[src/rtl/rxpybitp.sv]
// rtl/rxpybitp.sv - RX payload bit processor: de-whitening, FEC 2/3 decode, CRC16 check, FHS capture
module rxpybitp #(
    parameter int LEN_W = 13,
    parameter int CNT_W = 8
) (
    input  logic               clk_6M,
    input  logic               rst,
    input  logic               py_st_p,
    input  logic               rxbit,
    input  logic               rxbit_valid_p,
    input  logic [LEN_W-1:0]   pylenbit,
    input  logic               crcencode,
    input  logic               fec32encode,
    input  logic [6:0]         whitening,
    input  logic [7:0]         crc_init_uap,
    input  logic               fhs_capture,
    output logic               py_period,
    output logic               rxpy_bit,
    output logic               rxpy_valid_p,
    output logic [LEN_W-1:0]   rxpy_bitcount,
    output logic               py_endp,
    output logic               crc_ok,
    output logic [CNT_W-1:0]   fec_corr_cnt,
    output logic               fec_uncorr,
    output logic [143:0]       fhs_data
);

    // One extra bit so pylenbit plus the 16 CRC bits (and coded counts) cannot wrap.
    localparam int CW = LEN_W + 1;
    localparam logic [5:0] FEC_G = 6'b110101;

    typedef enum logic [1:0] {S_IDLE, S_RECV, S_DRAIN, S_DONE} state_t;

    state_t           r_state;
    logic [LEN_W-1:0] r_pylen;
    logic             r_crcen;
    logic             r_fecen;
    logic             r_fhscap;
    logic [CW-1:0]    r_codlen;
    logic [CW-1:0]    r_ccnt;
    logic [CW-1:0]    r_dcnt;
    logic [3:0]       r_bpos;
    logic [13:0]      r_sr;
    logic [8:0]       r_hold;
    logic [3:0]       r_left;
    logic [6:0]       r_wlfsr;
    logic [15:0]      r_crc;
    logic [CW-1:0]    r_kidx;

    logic             w_acc;
    logic             w_dw;
    logic [14:0]      w_blk;
    logic             w_blk_done;
    logic [4:0]       w_syn;
    logic             w_corr;
    logic             w_uncorr;
    logic [9:0]       w_fdata;
    logic             w_em_valid;
    logic             w_em_bit;
    logic             w_last_bit;
    logic             w_crc_fb;
    logic [15:0]      w_crc_nxt;
    logic [6:0]       w_lfsr_nxt;
    logic             w_k_data;
    logic             w_k_crc;
    logic             w_start;
    logic [CW-1:0]    w_len;

    // Bit i of the block is the coefficient of D^i; the first received bit is D^14.
    function automatic logic [4:0] f_syn(input logic [14:0] v);
        logic [14:0] t;
        t = v;
        for (int i = 14; i >= 5; i--) begin
            if (t[i]) t = t ^ (15'(FEC_G) << (i - 5));
        end
        return t[4:0];
    endfunction

    assign w_acc      = (r_state == S_RECV) && rxbit_valid_p;
    assign w_dw       = rxbit ^ r_wlfsr[6];
    assign w_blk      = {r_sr, w_dw};
    assign w_blk_done = w_acc && r_fecen && (r_bpos == 4'd14);
    assign w_syn      = f_syn(w_blk);
    assign w_uncorr   = (w_syn != 5'd0) && !w_corr;
    assign w_lfsr_nxt = {r_wlfsr[5:4], r_wlfsr[3] ^ r_wlfsr[6], r_wlfsr[2:0], r_wlfsr[6]};
    assign w_crc_fb   = r_crc[15] ^ w_em_bit;
    assign w_crc_nxt  = {r_crc[14:0], 1'b0} ^ (w_crc_fb ? 16'h1021 : 16'h0000);
    assign w_k_data   = r_kidx < {1'b0, r_pylen};
    assign w_k_crc    = r_kidx < r_codlen;
    assign w_start    = py_st_p && (pylenbit != '0);
    assign w_len      = {1'b0, pylenbit} + (crcencode ? CW'(16) : CW'(0));

    always_comb begin
        w_corr  = 1'b0;
        w_fdata = '0;
        for (int p = 0; p < 15; p++) begin
            if (w_syn == f_syn(15'(1) << p)) w_corr = 1'b1;
        end
        for (int j = 0; j < 10; j++) begin
            w_fdata[j] = w_blk[14-j] ^ (w_syn == f_syn(15'(1) << (14 - j)));
        end
    end

    // Bit 0 of a fresh block goes straight out; bits 1..9 follow from the holding register.
    always_comb begin
        w_em_valid = 1'b0;
        w_em_bit   = 1'b0;
        if (!r_fecen) begin
            w_em_valid = w_acc;
            w_em_bit   = w_dw;
        end else if (r_left != 4'd0) begin
            w_em_valid = 1'b1;
            w_em_bit   = r_hold[0];
        end else if (w_blk_done) begin
            w_em_valid = 1'b1;
            w_em_bit   = w_fdata[0];
        end
    end

    assign w_last_bit = r_fecen ? (w_blk_done && ((r_dcnt + CW'(10)) >= r_codlen))
                                : (w_acc && (r_ccnt == r_codlen - CW'(1)));

    always_ff @(posedge clk_6M) begin
        if (rst) begin
            r_state       <= S_IDLE;
            r_pylen       <= '0;
            r_crcen       <= 1'b0;
            r_fecen       <= 1'b0;
            r_fhscap      <= 1'b0;
            r_codlen      <= '0;
            r_ccnt        <= '0;
            r_dcnt        <= '0;
            r_bpos        <= '0;
            r_sr          <= '0;
            r_hold        <= '0;
            r_left        <= '0;
            r_wlfsr       <= '0;
            r_crc         <= '0;
            r_kidx        <= '0;
            py_period     <= 1'b0;
            rxpy_bit      <= 1'b0;
            rxpy_valid_p  <= 1'b0;
            rxpy_bitcount <= '0;
            py_endp       <= 1'b0;
            crc_ok        <= 1'b0;
            fec_corr_cnt  <= '0;
            fec_uncorr    <= 1'b0;
            fhs_data      <= '0;
        end else if (py_st_p && (r_state != S_IDLE || pylenbit != '0)) begin
            // Start or abort-and-restart; a zero-length start while busy just aborts.
            r_state       <= w_start ? S_RECV : S_IDLE;
            py_period     <= w_start;
            r_pylen       <= pylenbit;
            r_crcen       <= crcencode;
            r_fecen       <= fec32encode;
            r_fhscap      <= fhs_capture;
            r_codlen      <= w_len;
            r_ccnt        <= '0;
            r_dcnt        <= '0;
            r_bpos        <= '0;
            r_sr          <= '0;
            r_hold        <= '0;
            r_left        <= '0;
            r_wlfsr       <= whitening;
            r_crc         <= {8'h00, crc_init_uap};
            r_kidx        <= '0;
            rxpy_bit      <= 1'b0;
            rxpy_valid_p  <= 1'b0;
            rxpy_bitcount <= '0;
            py_endp       <= 1'b0;
            crc_ok        <= 1'b0;
            fec_corr_cnt  <= '0;
            fec_uncorr    <= 1'b0;
        end else begin
            rxpy_valid_p <= 1'b0;
            py_endp      <= 1'b0;
            if (w_acc) begin
                r_wlfsr <= w_lfsr_nxt;
                r_ccnt  <= r_ccnt + CW'(1);
                if (r_fecen) begin
                    r_sr   <= w_blk[13:0];
                    r_bpos <= (r_bpos == 4'd14) ? 4'd0 : r_bpos + 4'd1;
                end
            end
            if (w_blk_done) begin
                r_dcnt <= r_dcnt + CW'(10);
                r_hold <= w_fdata[9:1];
                r_left <= 4'd9;
                if (w_corr && fec_corr_cnt != '1) fec_corr_cnt <= fec_corr_cnt + CNT_W'(1);
                if (w_uncorr) fec_uncorr <= 1'b1;
            end else if (r_left != 4'd0) begin
                r_hold <= {1'b0, r_hold[8:1]};
                r_left <= r_left - 4'd1;
            end
            if (w_em_valid) begin
                r_kidx <= r_kidx + CW'(1);
                if (w_k_crc) r_crc <= w_crc_nxt;
                if (w_k_data) begin
                    rxpy_valid_p  <= 1'b1;
                    rxpy_bit      <= w_em_bit;
                    rxpy_bitcount <= r_kidx[LEN_W-1:0];
                    if (r_fhscap && r_kidx < CW'(144)) fhs_data[r_kidx[7:0]] <= w_em_bit;
                end
            end
            case (r_state)
                S_RECV: if (w_last_bit) r_state <= S_DRAIN;
                S_DRAIN: begin
                    if (r_left == 4'd0) begin
                        r_state <= S_DONE;
                        py_endp <= 1'b1;
                        crc_ok  <= !r_crcen || (r_crc == 16'h0000);
                    end
                end
                S_DONE: begin
                    r_state   <= S_IDLE;
                    py_period <= 1'b0;
                end
                default: r_state <= S_IDLE;
            endcase
        end
    end

endmodule

[config.mk]
export PLATFORM = ihp-sg13g2
export DESIGN_NAME = rxpybitp
export DESIGN_NICKNAME = d
export VERILOG_FILES = /design/src/rtl/rxpybitp.sv
export SDC_FILE = /design/constraint.sdc
export NUM_CORES = 1
export LEC_CHECK = 0
export ABC_AREA = 1
export BUFFER_PORTS_ARGS = -buffer_cell sg13g2_buf_2
export CAP_MARGIN = 5
export CELL_PAD_IN_SITES_DETAIL_PLACEMENT = 1
export CELL_PAD_IN_SITES_GLOBAL_PLACEMENT = 2
export CORE_MARGIN = 22
export CORE_UTILIZATION = 41
export DETAILED_ROUTE_END_ITERATION = 6
export HOLD_SLACK_MARGIN = 0.03
export PLACE_DENSITY_LB_ADDON = 0.1
export SLEW_MARGIN = 10
export SYNTH_ARGS = -nofsm -noshare
export SYNTH_HDL_FRONTEND = slang
export SYNTH_SLANG_ARGS = --single-unit
[constraint.sdc]
create_clock -name clk_6M -period 5.2 [get_ports clk_6M]
set_clock_uncertainty 0.05 [all_clocks]
set_input_delay 1.04 -clock clk_6M [delete_from_list [all_inputs] [get_ports clk_6M]]
set_output_delay 1.04 -clock clk_6M [all_outputs]
set_load 0.005 [all_outputs]
* Word-level counts from Yosys, hierarchy flattened
Index checks and enable logic that the tools add are counted.
Cells by class: add/sub/neg operators 8, reduce and logical (&&, ||, !) cells 39, equal/unequal tests 23, multiplexer cells 56, magnitude comparators 6, bitwise gates (word level) 27
Operators by type and width (number):
- 144-bit bitwise mux | 1
- 5-bit equality test (second input constant) | 7
- 8-bit two-way mux | 4
- 3-bit NOT | 10
- 14-bit by 1-bit adder with 14-bit output (second input constant) | 2
- 1-bit two-way mux | 28
- 9-bit two-way mux | 3
- 13-bit two-way mux | 2
- 7-bit two-way mux | 3
- 5-bit by 4-bit equality test with 1-bit output (second input constant) | 4
- 16-bit logical NOT | 1
- 2-bit AND reduction | 8
- 16-bit by 13-bit bitwise XOR with 16-bit output | 1
- 13-bit by 5-bit adder with 14-bit output | 1
- 14-bit by 4-bit adder with 14-bit output (second input constant) | 1
- 14-bit equality test | 1
- 14-bit >= comparator | 1
- 14-bit by 13-bit less-than comparator with 1-bit output | 1
- 14-bit less-than comparator | 1
- 14-bit by 8-bit less-than comparator with 1-bit output (second input constant) | 1
- 14-bit two-way mux | 1
- 14-bit by 1-bit subtractor with 14-bit output (second input constant) | 1
- 13-bit nonzero test | 1
- 1-bit bitwise XOR | 13
- 34 further kinds | 62
Word-level totals: flip-flop bits (word level) 299, output and inout port bits 171, logic and storage cells 185

* Depth between registers and ports, before layout
Gate-level depths: netlist of the first run.
word-level depth 39, mapped depth 28

* Worst setup path after synthesis of the first run
OpenSTA, ideal clock, no wires.
path kind input port to flip-flop, from input rxbit_valid_p, to register r_kidx[13], cell stages on the path 25, slack 2.384 ns, arrival 2.644 ns, data required time 5.028 ns, path through nand3_1 > buf_4 > nor2_2 > buf_8 > inv_8 > nor2_2 > nand2_2 > nand2_2 > nand2_2 > nand2_2 > inv_2 > nor3_2 > nand2_2 > nor2_2 > nand2_2 > nor2_2 > nand2_2 > nor2_2 > nand2_2 > nor2_2 > nand2_2 > nor2_2 > nand2_2 > xnor2_1 > nor2_1
Between the ends: cells in the longest elaborated chain, start to end 6
RTL lines:
- start: declaration | line 10 | input logic rxbit_valid_p,
- 1-bit logical AND * | line 79 | assign w_acc = (r_state == S_RECV) && rxbit_valid_p;
- 1-bit logical AND (2 in a row) | line 82 | assign w_blk_done = w_acc && r_fecen && (r_bpos == 4'd14);
- 1-bit two-way mux | line 114 | end else if (w_blk_done) begin
- 1-bit two-way mux | line 111 | end else if (r_left != 4'd0) begin
- 1-bit two-way mux * | line 108 | if (!r_fecen) begin
- end signal: assignment | line 196 | r_kidx <= r_kidx + CW'(1);
- end: declaration | line 48 | logic [CW-1:0] r_kidx;
Mark *: on every way between the ends. The rest lies on a longest branch, timed or not. A chain may end at the register's enable or synchronous reset.

* Final worst setup path of the first run
from input pylenbit[11], to register fhs_data[69]
Between the ends: cells in the longest elaborated chain, start to end 5
RTL lines:
- start: declaration | line 11 | input logic [LEN_W-1:0] pylenbit,
- 13-bit nonzero test | line 149 | end else if (py_st_p && (r_state != S_IDLE || pylenbit != '0)) begin
- 1-bit logical OR | line 149
- 1-bit logical AND | line 149
- 1-bit NOT (no line)
- 4-bit AND reduction (no line)
- end signal: indexed assignment | line 202 | if (r_fhscap && r_kidx < CW'(144)) fhs_data[r_kidx[7:0]] <= w_em_bit;
- end: declaration | line 25 | output logic [143:0] fhs_data
No other way between the ends.

==> key figures, run 1 <==
Layout
  • Synth-to-Final Area Change: 18.7%
  • Layout filler cell count: 5,072
  • Fraction of layout cells with a size suffix above 1: 0.119
  • N_diodes: 0
  • Final core occ: 0.494
  • Fin nets: 2,633
  • Layout Cell Area excl Fill: 35,100 um^2

Placed design
  • GP Congestion: 0.558
  • I/O Buffers: 206
  • DP Area: 33,000 um^2
  • Post-DP HPWL: 58,200 um

Synthesis
  • Post-Synthesis Cells: 2,064
  • Top post-synthesis cells by count: nor2_1 (358), nand2_1 (318), dfrbpq_1 (294)
  • Sequential share of the synthesized area: 0.487
  • Largest family of logic cells by synthesized area: simple AND/OR/NAND/NOR gates
  • Most numerous cell in the Yosys netlist: nor2_1
  • Flops & latches, synth: 294
  • Post-synthesis simple-gate area fraction: 0.324
  • Post-synth cell types: 35
  • Synth area leaders: dfrbpq_1 (49%), nor2_1 (8.8%), nand2_1 (7.8%)
  • Mux contribution to synthesized area: 0
  • Ys flop type: dfrbpq_1
  • Post-synthesis instance area: 29,500 um^2
  • Complex-gate fraction of the synthesized area: 0.0819
  • Cell taking the most area after synthesis: dfrbpq_1
  • Share of the synthesized area in the top cell type: 0.487
  • Ys Warns: 1
  • XOR/XNOR Fraction of Synth Area: 0.0270
  • Mean Syn Cell Area: 14.3 um^2

Setup path
  • WP data arrival: 3.70 ns
  • Reg2Reg Launch Point: r_sr[12]
  • R2R Setup Slk: 1.93 ns
  • Crit Path Category: input pin to register
  • Cell count along the critical path: 18
  • Critical path's top delay family: simple AND/OR/NAND/NOR gates
  • Crit path buf inv count: 6
  • Critical Path Slowest Stage Cell: nor2b_1
  • Setup crit end kind: register
  • Max FO, Critical Path: 8
  • Critical path's largest stage delay: 0.29 ns
  • Reg2reg path depth: 21
  • R2r endpoint: fhs_data[8]
  • Worst setup path start: pylenbit[11]
  • CP required: 5.36 ns
  • Cells along the critical path: buf_2 > inv_1 > nand4_1 > nor3_1 > nand3_1 > nand3b_1 > nand2_1 > inv_1 > nor3_1 > nand3_1 > nor2b_1 > buf_1 > buf_1 > buf_1 > nand3_1 > nand2b_1 > nand2_1 > nor2_1
  • CP Launch Type: input pin
  • Worst setup path end: fhs_data[69]

Timing
  • Fmax: 282 MHz
  • Setup TNS Final: 0 ns
  • Worst slew pin tran: 0.507 ns
  • Crit share post-route: 0.682
  • Rel. slew slack: 0.798
  • Final Hold Viols: 0
  • Post-layout minimum cycle time: 3.55 ns
  • Unrepaired setup endpoints after global routing: no
  • Slew Viols, Final: 0
  • Final setup vio count: 0
  • Max-fanout violation count: 0

Flow run
  • Max-cap violation count: 0

Min path
  • Worst hold path class: register to register
  • Depth of the worst hold-timing path: 2

Floorplan
  • Horiz. Die Dim: 312 um
  • Initial Util: 0.416
  • Full die area: 97,600 um^2
  • Tapcells: 0
  • Die Height: 312 um
  • FP Rows: 70
  • IO Pins: 207
  • Core area: 71,000 um^2

Clock network
  • Htree depth: 3
  • CTS hold repair buffers: 0
  • Post-CTS Setup Bufs: 0
  • CTS tree: built
  • Clock latency on the worst-skew pair: 0.33 ns
  • Clock Sink Count: 294
  • CTS buffer count: 46
  • Post-CTS sizing: 0
  • Clk buf depth: 3
  • Clock transition at the registers of the reported paths: 0.03 ns
  • Root Driver: buf_8

Detailed routing
  • 1st-pass router iterations: 4
  • Vias/cell: 5.54
  • DR iter-0 viols: 604
  • Drt total wl: 72,800 um
  • Post-route DRC: 0
  • Vias post-DR: 14,400
  • Post-route ant nets: 0
  • Wire per inst: 28.0 um

Global routing
  • First-pass GRT wire length: 110,000 um
  • Largest net degree at the start of global routing: 9
  • Number of antenna violations at the first check in global routing: 0
  • GRT Total Usage: 0.0962
  • GRT overflow: 0
  • Vias in the first global route: 15,300

Pwr
  • Overall Power: 5.26 mW
  • VDD IR max: 8.33 mV
  • Leakage power: 2160 nW
  • Power density cells: 150 nW/um^2

Run status
  • Outcome: finished clean
==> cell families after synthesis <==
kind of cell           after synthesis
flip-flops                         294
XOR/XNOR                            55
AND/OR/NAND/NOR                   1163
other                                1
AO/OA/AOI/OAI                      254
buffers and inverters              297
==> layer usage <==
layer / vias to the layer above / share of wire / routed length (um) / track usage
Metal2: 6586 / 0.54 / 39000 / 0.236
Metal1: 7663 / - / - / -
Metal4: 0 / 0.018 / 1300 / 0.00280
Metal5: - / 0 / 0 / 0
Metal3: 159 / 0.45 / 32500 / 0.155
==> placed cells by master (no fill, tap or decap), drive strengths merged, types with 14 or more instances in the layout <==
master and count:
xnor2 41, dfrbpq 294, o21ai 80, and3 26, a21oi 132, xor2 14
nand2b 136, inv 134, nor2b 21, buf 405, tiehi 294, nor3 63
nand3 172, nand2 344, a22oi 31, nor2 372
==> worst min path at each step <==
stage                    start         endpoint  slack (ns)
3_3_place_gp   fec_corr_cnt[1]  fec_corr_cnt[1]        0.23
2_1_floorplan       r_pylen[9]       r_pylen[9]        0.22
3_5_place_dp         r_ccnt[3]        r_ccnt[3]        0.24
5_1_grt             fec_uncorr       fec_uncorr        0.26
4_1_cts              r_ccnt[3]        r_ccnt[3]        0.25
6_report             r_ccnt[3]        r_ccnt[3]        0.24
==> through the flow <==
step	instances	setup WS (ns)	hold slack, ns
floorplan	2357	2.38	0.218
global placement	2549	1.48	0.234
detailed placement	2549	1.33	0.237
CTS	2599	1.67	0.247
global route	2599	1.30	0.265
finish	2599	1.65	0.242
==> area by class of cell <==
| cell class | instances | area [um^2] | share of cell area |
|---|---|---|---|
| clock buffers | 49 | 2030 | 0.0578 |
| clock inverters | 1 | 7.26 | 0.000207 |
| inverters | 133 | 762 | 0.0217 |
| multi-input cells | 1472 | 12800 | 0.364 |
| flip-flops and latches | 294 | 14400 | 0.411 |
| tie cells | 294 | 2130 | 0.0608 |
| repair buffers | 356 | 2960 | 0.0844 |
==> power by group <==
part           switching (mW)  internal (mW)
registers              0.0139           3.09
logic                   0.153         0.0583
clock network           0.700           1.24
total                   0.866           4.39
==> worst reg2reg max path, stage delays in order (launching register included) <==
cell	delay (ns)
dfrbpq_1	0.26
xnor2_1	0.24
xnor2_1	0.14
nand2_1	0.12
nand2_2	0.08
xnor2_1	0.11
inv_1	0.05
nand3_1	0.15
nand3_1	0.08
nand2_1	0.19
nor2b_2	0.14
nand3_1	0.11
nand3_1	0.09
nand2_2	0.11
nand2_2	0.14
buf_2	0.18
buf_1	0.17
buf_1	0.16
buf_1	0.20
buf_1	0.22
nor2_1	0.09
nor2_1	0.06
==> sequential cells by signal, summed over array words and instances (netlist names), 13 cells and up <==
signal,cells
r_pylen,13
r_sr,14
fhs_data,144
r_kidx,14
r_crc,16
r_dcnt,13
rxpy_bitcount,13
r_ccnt,14
(Power assumes the default switching activity.)
==> run 2, diff against run 1 <==
CORE_UTILIZATION = 38   (was 41)
clock period = 3.5 ns   (was 5.2 ns; I/O delays follow)
==> run 2 against run 1 <==
  * Register-to-register slack worse by 1.3 ns
  * Worst hold slack got worse by 0.0014 ns
  * Non-clock buffer count increased by 20
  * Core utilization decreased by 3.2 points
  * Critical path depth is the same
  * Largest power group unchanged
  * Highest routed layer unchanged
==> key figures, run 2 (synthesized netlist as in run 1, its figures left out) <==
Run status
  • Outcome: finished clean

Layout
  • Most flops, register: fhs_data
  • Largest regs: fhs_data: 144 flops, r_crc: 16 flops
  • N_diodes: 0
  • Max FFs per register: 144
  • Most frequent cells in the layout: nor2_1 (358), nand2_1 (318), dfrbpq_1 (294), tiehi (294), buf_2 (213)
  • Layout filler cell count: 5,515
  • Fin nets: 2,653
  • Final Non-Filler Cells: 2,619
  • Synth-to-Final Area Change: 20.0%
  • Fraction of layout cells with a size suffix above 1: 0.121
  • Most common cell after layout, fill and taps aside: nor2_1

Setup path
  • WP data arrival: 3.00 ns
  • Crit path buf inv count: 6
  • Max FO, Critical Path: 8
  • Setup crit end kind: register
  • CP required: 3.60 ns
  • Critical path's largest stage delay: 0.22 ns
  • Critical Path Slowest Stage Cell: nand3_1
  • Crit Path Category: input pin to register
  • Most frequent CP cell: nand3_1
  • Critical path's top delay family: simple AND/OR/NAND/NOR gates
  • Cells along the critical path: buf_2 > inv_1 > nand4_1 > nor3_1 > nand3_1 > nand3b_1 > nand2_1 > inv_1 > nor3_1 > nand3_1 > buf_1 > nor2b_1 > buf_2 > buf_1 > nand3_1 > nand2b_1 > nand2_1 > nor2_1
  • CP Launch Type: input pin

Detailed routing
  • Drt total wl: 74,000 um
  • Metal2 Routed Length: 39,400 um
  • Wire per inst: 28.3 um
  • Metal4 wire len: 831 um
  • Post-route DRC: 0
  • 1st-pass router iterations: 4
  • Post-route ant nets: 0
  • Metal3 wire len: 33,800 um
  • Vias post-DR: 14,400
  • DR iter-0 viols: 533
  • Vias/cell: 5.49

Placed design
  • I/O Buffers: 206
  • Inst Count DP: 2,569
  • GP Congestion: 0.515
  • Post-DP HPWL: 59,400 um

Floorplan
  • Initial Util: 0.385
  • FP Rows: 73
  • IO Pins: 207
  • Core area: 76,800 um^2
  • Full die area: 104,000 um^2
  • Horiz. Die Dim: 323 um
  • Die Height: 323 um
  • Tapcells: 0

Clock network
  • Post-CTS Setup Bufs: 0
  • Root Driver: buf_16
  • Post-CTS sizing: 0
  • Htree depth: 3
  • CTS hold repair buffers: 0
  • Clock Sink Count: 294
  • CTS tree: built
  • Clock transition at the registers of the reported paths: 0.02 ns
  • Clk buf depth: 3
  • CTS buffer count: 46
  • Clock latency on the worst-skew pair: 0.28 ns

Global routing
  • GRT Total Usage: 0.0922
  • First-pass GRT wire length: 111,000 um
  • Number of antenna violations at the first check in global routing: 0
  • Vias in the first global route: 15,300
  • Largest net degree at the start of global routing: 9
  • GRT overflow: 0

Timing
  • Unrepaired setup endpoints after global routing: no
  • Final setup vio count: 0
  • Worst slew pin tran: 0.478 ns
  • Crit share post-route: 0.830
  • Final Hold Viols: 0
  • Setup TNS Final: 0 ns
  • Rel. slew slack: 0.809
  • Post-layout minimum cycle time: 2.90 ns
  • Fmax: 344 MHz
  • Slew Viols, Final: 0
  • Max-fanout violation count: 0

Flow run
  • Max-cap violation count: 0

Pwr
  • Leakage power: 2500 nW
  • Power density cells: 227 nW/um^2
  • VDD IR max: 7.70 mV

Min path
  • Worst hold path class: register to register
==> run 2: cell types whose count changed in the layout (fill, tap and decap cells not counted) <==
cell	change
buf_8	-7
buf_4	+1
buf_2	+6
buf_1	+11
buf_16	+9
==> run 2: report_power, final <==
group          switching (mW)  internal [mW]
sequential             0.0212           4.60
combinational           0.228         0.0914
clock                    1.07           2.04
==> run 2: layout make-up <==
| type | count | area, um^2 | area share |
|---|---|---|---|
| Clock buffer | 49 | 2220 | 0.0627 |
| Clock inverter | 1 | 7.26 | 0.000205 |
| Inverter | 133 | 762 | 0.0215 |
| Multi-Input combinational cell | 1472 | 12800 | 0.360 |
| Sequential cell | 294 | 14400 | 0.406 |
| Tie cell | 294 | 2130 | 0.0602 |
| Timing Repair Buffer | 376 | 3160 | 0.0890 |
==> run 2: path summary, 6_finish.rpt <==
| kind | start | end | slack [ns] | cells past startpoint |
|---|---|---|---|---|
| hold reg to reg | fhs_data[139] | fhs_data[139] | 0.24 | 2 |
| setup / recovery | pylenbit[12] | fhs_data[83] | 0.60 | 18 |
| setup reg to reg | r_sr[12] | fhs_data[69] | 0.61 | 23 |
| hold / removal | fhs_data[139] | fhs_data[139] | 0.24 | 2 |
==> run 2: routing by layer <==
metal | up-vias | share of wire | track usage
Metal1 | 7695 | - | -
Metal2 | 6562 | 0.53 | 0.224
Metal3 | 116 | 0.46 | 0.152
Metal4 | 0 | 0.011 | 0
Metal5 | - | 0 | 0
==> run 2: tightest hold or removal path, stage by stage (launching register included) <==
cell      delay (ns)
dfrbpq_1        0.18
a21oi_1         0.04
nor3_1          0.04
==> run 2: metrics by stage <==
stage          area, um^2  hold WS [ns]  setup WS, ns  utilization  power (mW)
2_1_floorplan       31700         0.218          1.02            -        4.89
3_3_place_gp        33200         0.230         0.425        0.433        4.97
3_5_place_dp        33200         0.237         0.309        0.433        4.97
4_1_cts             35500         0.244         0.539        0.462        8.10
5_1_grt             35500         0.262         0.238        0.462        8.26
6_report            35500         0.240         0.597        0.462        8.05
==> run 3, diff against run 2 <==
clock period = 3 ns   (was 3.5 ns; I/O delays follow)
==> run 3 against run 2 <==
  * Combinational power grew 23%
  * Non-clock buffer count grew 12
  * Largest cell class unchanged
  * Clock-buffer cell count is the same
  * Flip-flop and latch count did not move
  * Final cell count is 0.46% higher
  * Routed wire length grew 0.69%
  * Register-to-register slack got worse by 0.36 ns
  * Total power is 17% higher
==> key figures, run 3 (synthesized netlist as in run 1, its figures left out) <==
Run status
  • Outcome: finished clean

Setup path
  • CP Launch Type: register
  • Setup crit end kind: register
  • Most frequent CP cell: nand2_2
  • Critical Path Slowest Stage Cell: dfrbpq_1
  • Reg2Reg Launch Point: r_sr[13]
  • Cells along the critical path: xnor2_1 > buf_1 > xnor2_1 > nand2_2 > nand2_2 > xnor2_1 > buf_1 > xnor2_1 > nand2_1 > nand2_2 > nor2b_2 > nand2_1 > nand2_1 > nand3_1 > nand2_2 > nand2_2 > buf_8 > buf_4 > buf_1 > nor2_1 > nor2_1
  • Critical path's top delay family: simple AND/OR/NAND/NOR gates
  • Critical path's largest stage delay: 0.26 ns
  • WP data arrival: 2.85 ns
  • Worst setup path start: r_sr[13]
  • CP required: 3.11 ns
  • Crit path buf inv count: 5
  • Crit Path Category: register to register
  • Max FO, Critical Path: 7

Placed design
  • I/O Buffers: 206
  • DP Area: 33,400 um^2
  • Post-DP HPWL: 59,600 um
  • GP Congestion: 0.518

Timing
  • Rel. slew slack: 0.760
  • Slew Viols, Final: 0
  • Fmax: 364 MHz
  • Final Hold Viols: 0
  • Setup TNS Final: 0 ns
  • Crit share post-route: 0.915
  • Max-fanout violation count: 0
  • Hold Slack: 0.234 ns
  • Post-layout minimum cycle time: 2.75 ns
  • Final setup vio count: 0
  • Worst slew pin tran: 0.603 ns

Detailed routing
  • Wire per inst: 28.3 um
  • Metal4 wire len: 673 um
  • DR iter-0 viols: 656
  • Vias/cell: 5.52
  • Metal3 wire len: 34,100 um
  • Post-route DRC: 0
  • Vias post-DR: 14,500
  • Metal2 Routed Length: 39,700 um
  • Drt total wl: 74,500 um
  • 1st-pass router iterations: 5
  • Post-route ant nets: 0

Flow run
  • Max-cap violation count: 0

Pwr
  • Leakage power: 2480 nW
  • Power density cells: 263 nW/um^2
  • VDD IR max: 10.1 mV

Global routing
  • Vias in the first global route: 15,500
  • First-pass GRT wire length: 112,000 um
  • GRT overflow: 0
  • Largest net degree at the start of global routing: 9
  • GRT Total Usage: 0.0926
  • Number of antenna violations at the first check in global routing: 0

Floorplan
  • IO Pins: 207
  • FP Rows: 73
  • Die Height: 323 um
  • Initial Util: 0.385
  • Core area: 76,800 um^2
  • Tapcells: 0
  • Horiz. Die Dim: 323 um
  • Full die area: 104,000 um^2

Clock network
  • CTS hold repair buffers: 0
  • Clock latency on the worst-skew pair: 0.28 ns
  • Clock Sink Count: 294
  • Root Driver: buf_16
  • CTS tree: built
  • CTS buffer count: 46
  • Clk buf depth: 3
  • Clock transition at the registers of the reported paths: 0.02 ns
  • Htree depth: 3

Layout
  • Fin nets: 2,665
  • Synth-to-Final Area Change: 20.9%
  • N_diodes: 0
  • Layout Cell Area excl Fill: 35,700 um^2
  • Layout filler cell count: 5,555
  • Most flops, register: fhs_data
  • Most frequent cells in the layout: nor2_1 (358), nand2_1 (317), dfrbpq_1 (294), tiehi (294), buf_2 (222)
  • Most common cell after layout, fill and taps aside: nor2_1
  • Largest regs: fhs_data: 144 flops, r_crc: 16 flops
  • Max FFs per register: 144
  • Fraction of layout cells with a size suffix above 1: 0.130

Min path
  • Hold_sp: fhs_data[139]
  • Worst hold path class: register to register
-- run 3: cell count changes in the layout (fill, tap and decap cells not counted), sizes merged --
cell  change
buf      +12
-- run 3: power by group --
part | total [mW] | switching [mW] | internal, mW
Sequential | 5.39 | 0.0240 | 5.36
Combinational | 0.395 | 0.270 | 0.125
Clock | 3.63 | 1.25 | 2.38
Total | 9.41 | 1.54 | 7.86
-- run 3: metrics by stage --
step,power (mW),cells,util,setup WS [ns]
6_report,9.41,2631,0.465,0.254
5_1_grt,9.65,2631,0.465,-0.0785
4_1_cts,9.45,2624,0.464,0.123
3_5_place_dp,5.82,2574,0.435,-0.0160
3_3_place_gp,5.82,2574,0.435,0.0898
2_1_floorplan,5.71,2357,-,0.624
-- run 3: final timing paths --
check                  end  slack [ns]  depth (start not counted)
max           fhs_data[47]        0.25                         21
min          fhs_data[139]        0.23                          2
max reg2reg   fhs_data[47]        0.25                         21
min reg2reg  fhs_data[139]        0.23                          2
-- run 3: metal layers --
metal | up-vias | part of all wire | global-route usage
Metal4 | 5 | 0.0090 | 0.000166
Metal2 | 6664 | 0.53 | 0.225
Metal3 | 123 | 0.46 | 0.153
Metal5 | - | 0.00064 | 0
Metal1 | 7727 | - | -
-- run 3: what timing repair did --
item | in CTS | in global routing
endpoints found under the setup margin | 0 | 128
gates resized for setup | 0 | 1
setup buffers | 0 | 7
endpoints found under the hold margin | 0 | 0
-- run 3: worst min-delay path, stage by stage, from the launching register on --
cell and delay (ns):
dfrbpq_1 0.17, a21oi_1 0.04, nor3_1 0.04
-- run 3: cell type report --
| cell class | count | area [um^2] | area share |
|---|---|---|---|
| tie cells | 294 | 2130 | 0.0597 |
| flip-flops and latches | 294 | 14400 | 0.403 |
| inverters | 133 | 762 | 0.0213 |
| multi-input cells | 1472 | 12800 | 0.358 |
| clock inverters | 1 | 7.26 | 0.000203 |
| repair buffers | 388 | 3410 | 0.0955 |
| clock buffers | 49 | 2220 | 0.0622 |
